`config.mk`:
```
export PLATFORM = ihp-sg13g2
export DESIGN_NAME = if_fetch_unit
export DESIGN_NICKNAME = d
export VERILOG_FILES = /design/src/rtl/if_fetch_unit.sv
export SDC_FILE = /design/constraint.sdc
export NUM_CORES = 1
export LEC_CHECK = 0
export CORE_ASPECT_RATIO = 0.9
export CORE_MARGIN = 24
export CORE_UTILIZATION = 25
export CTS_BUF_LIST = sg13g2_buf_8
export CTS_CLUSTER_DIAMETER = 40
export DETAILED_ROUTE_END_ITERATION = 10
export DONT_BUFFER_PORTS = 1
export PLACE_DENSITY = 0.42
export SYNTH_ARGS = -nofsm -noshare
export SYNTH_HDL_FRONTEND = slang
export SYNTH_SLANG_ARGS = --single-unit
export TNS_END_PERCENT = 30
```
`constraint.sdc`:
```
create_clock -name clk -period 1.33 [get_ports clk]
set_clock_uncertainty 0.05 [all_clocks]
set_input_delay 0.133 -clock clk [delete_from_list [all_inputs] [get_ports clk]]
set_output_delay 0.133 -clock clk [all_outputs]
set_load 0.05 [all_outputs]
```
`src/rtl/if_fetch_unit.sv`:
```
// if_fetch_unit
//   Instruction-fetch front end feeding the IF/ID pipeline register. Owns the
//   fetch PC, keeps at most one instruction-memory request in flight, buffers
//   the returned word and presents a PC/instruction pair (or a NOP bubble).
//   Redirects abandon sequential fetch and discard any in-flight response.
//
// Ports
//   clk, rst_n              clock (rising edge), asynchronous active-low reset
//   stall                   IF/ID holding; buffered instruction not consumed
//   redirect, redirect_pc   branch/jump redirect and its target (bits [1:0] ignored)
//   imem_req/ready/addr     request handshake to instruction memory
//   imem_rvalid/rdata       in-order response from instruction memory
//   pc_out, instr_out       buffered PC/instruction (0 / NOP_INSTR when invalid)
//   instr_valid             buffer holds a real instruction
module if_fetch_unit #(
  parameter logic [31:0] RESET_PC  = 32'h0000_0000,
  parameter logic [31:0] NOP_INSTR = 32'h0000_0013
) (
  input  logic        clk,
  input  logic        rst_n,
  input  logic        stall,
  input  logic        redirect,
  input  logic [31:0] redirect_pc,
  output logic        imem_req,
  input  logic        imem_ready,
  output logic [31:0] imem_addr,
  input  logic        imem_rvalid,
  input  logic [31:0] imem_rdata,
  output logic [31:0] pc_out,
  output logic [31:0] instr_out,
  output logic        instr_valid
);

  typedef enum logic [1:0] {
    S_IDLE    = 2'd0,
    S_ISSUE   = 2'd1,
    S_WAIT    = 2'd2,
    S_DISCARD = 2'd3
  } state_e;

  state_e      state_q, state_d;
  logic [31:0] pc_q, pc_d;
  logic [31:0] req_pc_q, req_pc_d;
  logic [31:0] pc_buf_q, pc_buf_d;
  logic [31:0] instr_buf_q, instr_buf_d;
  logic        buf_valid_q, buf_valid_d;

  logic        accept;
  logic [31:0] redirect_tgt;

  // A new request only goes out when the buffer is free or drains this cycle,
  // which is what guarantees a response never lands on an unconsumed word.
  always_comb begin
    imem_req = (state_q == S_ISSUE) && !redirect && (!buf_valid_q || !stall);
  end

  assign accept       = imem_req && imem_ready;
  assign redirect_tgt = {redirect_pc[31:2], 2'b00};

  always_comb begin
    state_d     = state_q;
    pc_d        = pc_q;
    req_pc_d    = req_pc_q;
    pc_buf_d    = pc_buf_q;
    instr_buf_d = instr_buf_q;
    buf_valid_d = buf_valid_q;

    // The payload registers are returned to bubble values when the buffer
    // empties so the outputs can come straight from flops.
    if (buf_valid_q && !stall) begin
      buf_valid_d = 1'b0;
      pc_buf_d    = '0;
      instr_buf_d = NOP_INSTR;
    end

    case (state_q)
      S_IDLE: state_d = S_ISSUE;
      S_ISSUE: begin
        if (accept) begin
          req_pc_d = pc_q;
          pc_d     = pc_q + 32'd4;
          state_d  = S_WAIT;
        end
      end
      S_WAIT: begin
        if (imem_rvalid) begin
          state_d = S_ISSUE;
          if (!redirect) begin
            instr_buf_d = imem_rdata;
            pc_buf_d    = req_pc_q;
            buf_valid_d = 1'b1;
          end
        end else if (redirect) begin
          state_d = S_DISCARD;
        end
      end
      S_DISCARD: begin
        if (imem_rvalid) state_d = S_ISSUE;
      end
      default: state_d = S_IDLE;
    endcase

    // Redirect overrides pc and flushes the buffer, including over stall.
    if (redirect && (state_q != S_IDLE)) begin
      pc_d        = redirect_tgt;
      buf_valid_d = 1'b0;
      pc_buf_d    = '0;
      instr_buf_d = NOP_INSTR;
    end
  end

  always_ff @(posedge clk or negedge rst_n) begin
    if (!rst_n) begin
      state_q     <= S_IDLE;
      pc_q        <= RESET_PC;
      req_pc_q    <= '0;
      pc_buf_q    <= '0;
      instr_buf_q <= NOP_INSTR;
      buf_valid_q <= 1'b0;
    end else begin
      state_q     <= state_d;
      pc_q        <= pc_d;
      req_pc_q    <= req_pc_d;
      pc_buf_q    <= pc_buf_d;
      instr_buf_q <= instr_buf_d;
      buf_valid_q <= buf_valid_d;
    end
  end

  assign imem_addr   = pc_q;
  assign pc_out      = pc_buf_q;
  assign instr_out   = instr_buf_q;
  assign instr_valid = buf_valid_q;

endmodule

```
# Word-level counts from Yosys, hierarchy flattened
# Index checks and enable logic that the tools add are counted.
# totals
regBits,131
input_bits,70
# classes
addsub,1
reduce_logical,16
eq_ne,6
muxes,23
# ops
cell,count
32-bit two-way mux,13
"32-bit by 3-bit adder with 32-bit output, second input constant",1
2-bit two-way mux,4
2-bit case mux with 4 select lines,1
2-bit nonzero test,3
1-bit logical AND,5
1-bit two-way mux,5
"2-bit == test, second input constant",2
"2-bit inequality test, second input constant",2
2-bit AND reduction,2
1-bit zero test,3
"3-bit inequality test, second input constant",1
3-bit AND reduction,1
"2-bit by 1-bit == test with 1-bit output, second input constant",1
2-bit zero test,1
1-bit logical OR,1

# Longest topological paths before layout
# Gate-level depths: netlist of run 1.
# depth
depth_word,7
depth_mapped,8
ltp_nobuf,5

# Least setup slack after synthesis of run 1
# OpenSTA, ideal clock, no wires.
# synth_timing
path_type,flip-flop to flip-flop
from,register pc_q[2] (netlist: imem_addr[2])
to,register pc_q[27] (netlist: imem_addr[27])
setup_ns,0.130
period_less_slack_ns,1.497
n_path_buf,2
path_stages_with_launch,8
slack_ns,-0.167
t_arrival_ns,1.317
required_ns,1.150
path_cell_list,dfrbpq_1 -> buf_16 -> nand4_1 -> or4_1 -> buf_4 -> nor4_2 -> mux2_1 -> o21ai_1
# synth_via
elab_chain_cells,4
# synth_lines
item,line,text
from (decl),42,"logic [31:0] pc_q, pc_d;"
from (signal assigned),122,pc_q <= pc_d;
32-bit by 3-bit adder with 32-bit output,81,pc_d = pc_q + 32'd4;
32-bit two-way mux,79,if (accept) begin
32-bit two-way mux,76,case (state_q)
32-bit two-way mux,104,if (redirect && (state_q != S_IDLE)) begin
# No other way between the ends. The select of a mux whose other input is x is not followed.
# A chain may end at the register's enable or synchronous reset.

# Final worst setup path of run 1
# layout_timing
from,register pc_q[29] (netlist: imem_addr[29])
to,register pc_q[31] (netlist: imem_addr[31])
# Same word-level chain as after synthesis.

==> summary.txt, run 1 <==
Job
  – Total of max-cap violations: 0

Placed design
  – Port bufs: 0
  – GPL Wtd Cong: 0.556
  – Total half-perimeter wirelength after legalization and detailed placement: 22.9 mm
  – Pre-CTS worst setup slack: -55.0 ps
  – Placed Instances: 685

Power and ir drop
  – Leakage: 1850 nW
  – Combinational power share: 20.2%
  – Sequential cell fraction of total power: 50.5%
  – Share of total power consumed by net switching: 26.6%
  – Overall power after layout: 13.8 mW
  – Internal power contribution: 10.1 mW
  – PD cells: 987 mW/mm^2
  – VDD IR-drop max: 0.0251 V
  – Part of the power in the clock network: 29.3%
  – Switching power total: 3.65 mW

STA
  – Relative slew slack: 84.1%
  – Worst setup margin: 28.7 ps
  – Slew @ Worst Pin: 398 ps
  – Number of max-fanout violations in the final report: 1
  – Fmax: 768 MHz
  – Tmin final: 1300 ps
  – Final Cycle Share: 97.8%
  – Hold slack final: -87.3 ps
  – Count of pins over their slew limit: 0
  – Number of setup violations in the final report: 0
  – Hold Vio Cnt, Final: 125
  – Unrepaired setup endpoints after global routing: true

Finish
  – Leading cell type in the layout, fill and taps excluded: dfrbpq_1
  – Antenna diode count: 0
  – Most frequent cells in the layout: dfrbpq_1, buf_1, nand2_1
  – Number of standard cells in the layout, taps in and fillers out: 821
  – Layout Nets: 887
  – Share of final-layout standard cells stronger than drive strength 1: 16.4%
  – Number of inserted filler cells in the final layout: 2788
  – Area growth from synthesis to final layout: 28.6%

Floorplan
  – FP Rows: 51
  – I/O Pins: 168
  – Tapcells: 0
  – Floorplan die width: 268 microns
  – Floorplan die area: 0.0657 sq mm
  – Area inside the core boundary: 0.0423 sq mm
  – Initial standard-cell utilization of the core: 25.7%
  – Die height: 246 microns

Clocking
  – CTS tree: done
  – Sink count of the clock tree: 127
  – H-Tree Level Count: 5
  – Clock-pin slew on the worst setup and hold paths: 20 ps
  – Clock buffer count from CTS: 49
  – Clock tree buffer depth: 3
  – Root buf cell: buf_8
  – Clock Latency Late Sink: 300 ps

Worst setup path
  – Data arrival time of the worst path: 1430 ps
  – Maximum fanout count along the critical path: 2
  – Family with the most delay on the worst path: simple AND/OR/NAND/NOR gates
  – Crit-path slowest cell: or4_1
  – WP buf/inv: 1
  – Critical Path RT: 1460 ps
  – Critical path capture point type: flop
  – Sequence of cells on the critical path: nand4_1 -> or4_1 -> nor4_2 -> buf_2 -> xnor2_1 -> o21ai_1
  – Delay contributed by the slowest stage of the critical path: 280 ps
  – CP Launch Type: flop
  – Worst setup path category: flop to flop

Yosys
  – Cell area after technology mapping: 0.0109 sq mm
  – Count of cell types in the netlist: 34
  – Number of warnings printed during yosys synthesis: 1
  – Gate Count Post-Synth: 615
  – Mean post-synth cell area: 17.6 sq um
  – Most common flop cell mapped by yosys: dfrbpq_1
  – Flip-flop and latch count after synthesis: 127
  – Sequential element share of the synthesized area: 57.3%

Global routing
  – Global-route wire length before repair: 44.2 mm
  – Overall routing resource usage: 6.00%
  – Number of antenna violations at the first check in global routing: 0
  – Total global routing overflow: 0
  – Vias in the first global route: 5626
  – Pin count of the biggest net entering global routing: 128

Route
  – DR vias/cell: 6.33
  – WL/cell: 36.9 microns
  – Remaining antenna violation count: 0
  – Pre-antenna DRT Iters: 4
  – Remaining DRCs: 0
  – Detailed Route Iter0 Violations: 223
  – Total Wirelength: 30.3 mm
  – Overall via count from detail_route: 5193

Outcome
  – Violated checks: hold timing, fanout limit
  – Status: finished with violations

Worst hold path
  – Type of the most critical hold path: primary input to async pin
[synthesized netlist by cell type (all sizes together) (4+ instances only)]
library cell	n	area, sq um
nor4	7	109
nand2b	7	63.5
o21ai	35	318
nand4	14	152
a21oi	62	562
nand3	79	717
mux2	23	419
dfrbpq	127	6220
buf	60	577
nand2	90	653
nor2	19	138
a22oi	19	206
xnor2	4	58.1
and2	15	136
inv	23	125
or3	5	63.5
nor3	5	67.1
[power by group through the flow]
stage / Combinational [mW] / Clock [mW] / Sequential, mW
after floorplan: 1.28 / 0 / 7.49
after global placement: 2.61 / 0 / 6.96
after detailed placement: 2.65 / 0 / 6.99
after CTS: 2.79 / 4.09 / 6.95
after global routing: 3.08 / 4.27 / 7.02
final: 2.79 / 4.03 / 6.94
[metrics by stage]
stage	utilization (%)	instance area (sq um)	TNS [ps]	hold WS (ps)
floorplan	-	10900	-25.6	157
global placement	27.2	11500	-18.7	169
detailed placement	27.2	11500	-84.6	170
CTS	32.6	13800	-13.7	7.82
global route	33.0	13900	-131	28.7
finish	33.0	13900	0	-87.3
[layer usage]
layer	GRT usage (%)	wire [microns]	up-vias	part of all wire (%)
Metal1	-	-	2636	-
Metal2	13.9	15500	2497	51
Metal3	10.4	14500	60	48
Metal4	0	275	0	0.91
Metal5	0	0	-	0
[sequential cells by signal, indices dropped and copies added, names as in the netlist]
register / flops
state_q: 2
req_pc_q: 30
instr_out: 32
instr_valid: 1
pc_out: 32
imem_addr: 30
[what timing repair did]
action,4_1_cts,5_1_grt
endpoints found under the setup margin,5,50
gates resized for setup,3,20
setup buffers,1,13
hold buffers,66,1
hold endpoints to repair,66,1
pin swaps,2,14
[final cells by class]
| class | instances | area (sq um) | share of cell area [%] |
|---|---|---|---|
| Clock inverter | 6 | 32.7 | 0.234 |
| Timing Repair Buffer | 210 | 2410 | 17.3 |
| Multi-Input combinational cell | 404 | 3950 | 28.3 |
| Inverter | 23 | 125 | 0.898 |
| Sequential cell | 127 | 6260 | 44.9 |
| Tie cell | 2 | 14.5 | 0.104 |
| Clock buffer | 49 | 1160 | 8.29 |
[cells by family (layout without fill, tap and decap cells)]
family / after synthesis / after routing / share of synthesized area (%)
buf+inv: 83 / 288 / 6.47
flops: 127 / 127 / 57.3
compound gates: 120 / 120 / 10.5
other cells: 1 / 2 / 0.0669
mux: 23 / 23 / 3.86
xor+xnor: 5 / 5 / 0.669
simple gates: 256 / 256 / 21.1
[final timing paths]
kind,startpoint,end,slack [ps],depth (start not counted)
setup / recovery,imem_addr[29],imem_addr[31],30,6
hold / removal,rst_n,instr_out[24],-90,0
setup reg to reg,imem_addr[29],imem_addr[31],30,6
hold reg to reg,req_pc_q[10],req_pc_q[10],230,2
max in group asynchronous,rst_n,instr_out[25],920,1
min in group clk,imem_ready,state_q[1],70,3
(Power assumes the default switching activity.)
==> inputs of run 2 (changes only) <==
Settings changed: RECOVER_POWER from default to 100.
==> run 2 against run 1 <==
  * Global-route usage is the same
  * Critical path type unchanged
  * Largest cell class unchanged
  * Via count decreased by 0.67%
  * Die area is the same
  * Setup slack worse by 4.3 ps
  * Non-clock buffer count unchanged
  * Sequential power about the same
  * Count of clock-buffer cells in the layout did not move
  * The flow still finishes with violations (hold timing, fanout limit)
==> summary.txt, run 2 (synthesis results as in run 1) <==
Outcome
  – Status: finished with violations
  – Violated checks: hold timing, fanout limit

Placed design
  – GPL Wtd Cong: 0.556 (unchanged)
  – Placed Instances: 685 (unchanged)
  – Total half-perimeter wirelength after legalization and detailed placement: 22.9 mm (unchanged)
  – Port bufs: 0 (unchanged)
  – Pre-CTS worst setup slack: -55.0 ps (unchanged)

Floorplan
  – Area inside the core boundary: 0.0423 sq mm (unchanged)
  – Initial standard-cell utilization of the core: 25.7% (unchanged)
  – Floorplan die width: 268 microns (unchanged)
  – FP Rows: 51 (unchanged)
  – Floorplan die area: 0.0657 sq mm (unchanged)
  – I/O Pins: 168 (unchanged)
  – Tapcells: 0 (unchanged)
  – Die height: 246 microns (unchanged)

STA
  – Number of max-fanout violations in the final report: 1 (unchanged)
  – Unrepaired setup endpoints after global routing: true
  – Slew @ Worst Pin: 398 ps (-0.192 ps)
  – Worst setup margin: 24.4 ps (-4.28 ps)
  – Count of pins over their slew limit: 0 (unchanged)
  – Relative slew slack: 84.1% (about the same)
  – Fmax: 766 MHz (-0.33%)
  – Hold slack final: -85.5 ps (+1.78 ps)
  – Hold Vio Cnt, Final: 125 (unchanged)
  – Number of setup violations in the final report: 0 (unchanged)
  – Tmin final: 1310 ps (+4.28 ps)
  – Final Cycle Share: 98.2% (+0.32 points)

Global routing
  – Total global routing overflow: 0 (unchanged)
  – Global-route wire length before repair: 44.2 mm (unchanged)
  – Overall routing resource usage: 6.00% (unchanged)
  – Vias in the first global route: 5626 (unchanged)
  – Number of antenna violations at the first check in global routing: 0 (unchanged)
  – Pin count of the biggest net entering global routing: 128 (unchanged)

Route
  – Total Wirelength: 30.2 mm (-0.26%)
  – DR vias/cell: 6.28 (-0.67%)
  – WL/cell: 36.8 microns (-0.26%)
  – Remaining antenna violation count: 0 (unchanged)
  – Overall via count from detail_route: 5158 (-0.67%)
  – Pre-antenna DRT Iters: 4 (unchanged)
  – Detailed Route Iter0 Violations: 211 (-5.4%)
  – Remaining DRCs: 0 (unchanged)

Job
  – Total of max-cap violations: 0 (unchanged)

Power and ir drop
  – VDD IR-drop max: 0.0251 V (about the same)
  – PD cells: 986 mW/mm^2 (about the same)
  – Leakage: 1850 nW (about the same)

Finish
  – Number of standard cells in the layout, taps in and fillers out: 821 (unchanged)
  – Share of final-layout standard cells stronger than drive strength 1: 15.1% (-1.3 points)
  – Layout Nets: 887 (unchanged)
  – Antenna diode count: 0 (unchanged)
  – Most frequent cells in the layout: dfrbpq_1, buf_1, nand2_1
  – Leading cell type in the layout, fill and taps excluded: dfrbpq_1
  – Area growth from synthesis to final layout: 28.4%

Worst setup path
  – Maximum fanout count along the critical path: 4 (+2)
  – Critical path capture point type: flop
  – Worst setup path category: flop to flop
  – CP Launch Type: flop
  – Worst R2R Start: imem_addr[4]
  – Reg2reg setup slack: 20 ps (about the same)
  – Critical Path RT: 1460 ps (about the same)
  – Capture point of the worst reg-to-reg path: imem_addr[31]
  – Worst reg-to-reg path cell count: 7 (+1)
  – Data arrival time of the worst path: 1430 ps (about the same)

Clocking
  – CTS tree: done
  – Clock buffer count from CTS: 49 (unchanged)
  – Sink count of the clock tree: 127 (unchanged)
  – Clock tree buffer depth: 3 (unchanged)
  – Root buf cell: buf_8
  – Clock Latency Late Sink: 300 ps (about the same)
  – H-Tree Level Count: 5 (unchanged)
  – Clock-pin slew on the worst setup and hold paths: 20 ps (about the same)

Worst hold path
  – Type of the most critical hold path: primary input to async pin
run 2: changes by cell type in the layout (fill, tap and decap cells not counted):
| cell | change |
|---|---|
| and4_1 | +1 |
| buf_1 | +2 |
| buf_2 | -2 |
| nor2_2 | -1 |
| dfrbpq_1 | +7 |
| and4_2 | -1 |
| dfrbpq_2 | -7 |
| nor2_1 | +1 |
run 2: critical path: stages, from the launching register on:
cell and delay [ps]:
dfrbpq_1 200, nand4_1 140, buf_4 120, or4_1 210, nor4_2 200, buf_2 130, xnor2_1 80, o21ai_1 60
run 2: how the worst max path moves through the flow:
stage	startpoint	to	slack, ps	cells after the start
final	imem_addr[4]	imem_addr[31]	20	7
after global routing	imem_addr[29]	imem_addr[31]	-80	6
after CTS	imem_addr[5]	imem_addr[31]	-10	7
after detailed placement	state_q[1]	imem_addr[14]	-60	7
after global placement	imem_addr[14]	imem_addr[31]	-20	7
after floorplan	imem_addr[2]	imem_addr[27]	-30	7
run 2: timing repair:
item | CTS | global route
endpoints found under the hold margin | 66 | 1
hold buffers | 66 | 1
pin swaps | 2 | 14
setup buffers | 1 | 13
setup endpoints to repair | 5 | 50
resized for setup | 3 | 20
run 2: layout make-up:
cell class                      count  area (sq um)
Clock buffer                       49          1160
Clock inverter                      6          32.7
Fill cell                        2794         28400
Inverter                           23           125
Multi-Input combinational cell    404          3950
Sequential cell                   127          6250
Tie cell                            2          14.5
Timing Repair Buffer              210          2410
run 2: power by group:
group | switching [mW] | internal (mW)
combinational | 1.81 | 0.966
sequential | 0.512 | 6.42
clock | 1.33 | 2.70
run 2: per-stage QoR:
stage	area (sq um)	setup TNS (ps)	power [mW]	util (%)
floorplan	10900	-25.6	8.77	-
global placement	11500	-18.7	9.58	27.2
detailed placement	11500	-84.6	9.64	27.2
CTS	13800	-13.7	13.8	32.6
global route	13900	-1230	14.3	32.9
finish	13900	0	13.7	32.9
run 2: routing by layer:
| metal | share of wire, % | vias up | global-route usage (%) | routed length, microns |
|---|---|---|---|---|
| Metal2 | 51 | 2463 | 13.9 | 15400 |
| Metal3 | 48 | 54 | 10.4 | 14500 |
| Metal1 | - | 2641 | - | - |
| Metal5 | 0 | - | 0 | 0 |
| Metal4 | 0.86 | 0 | 0 | 261 |
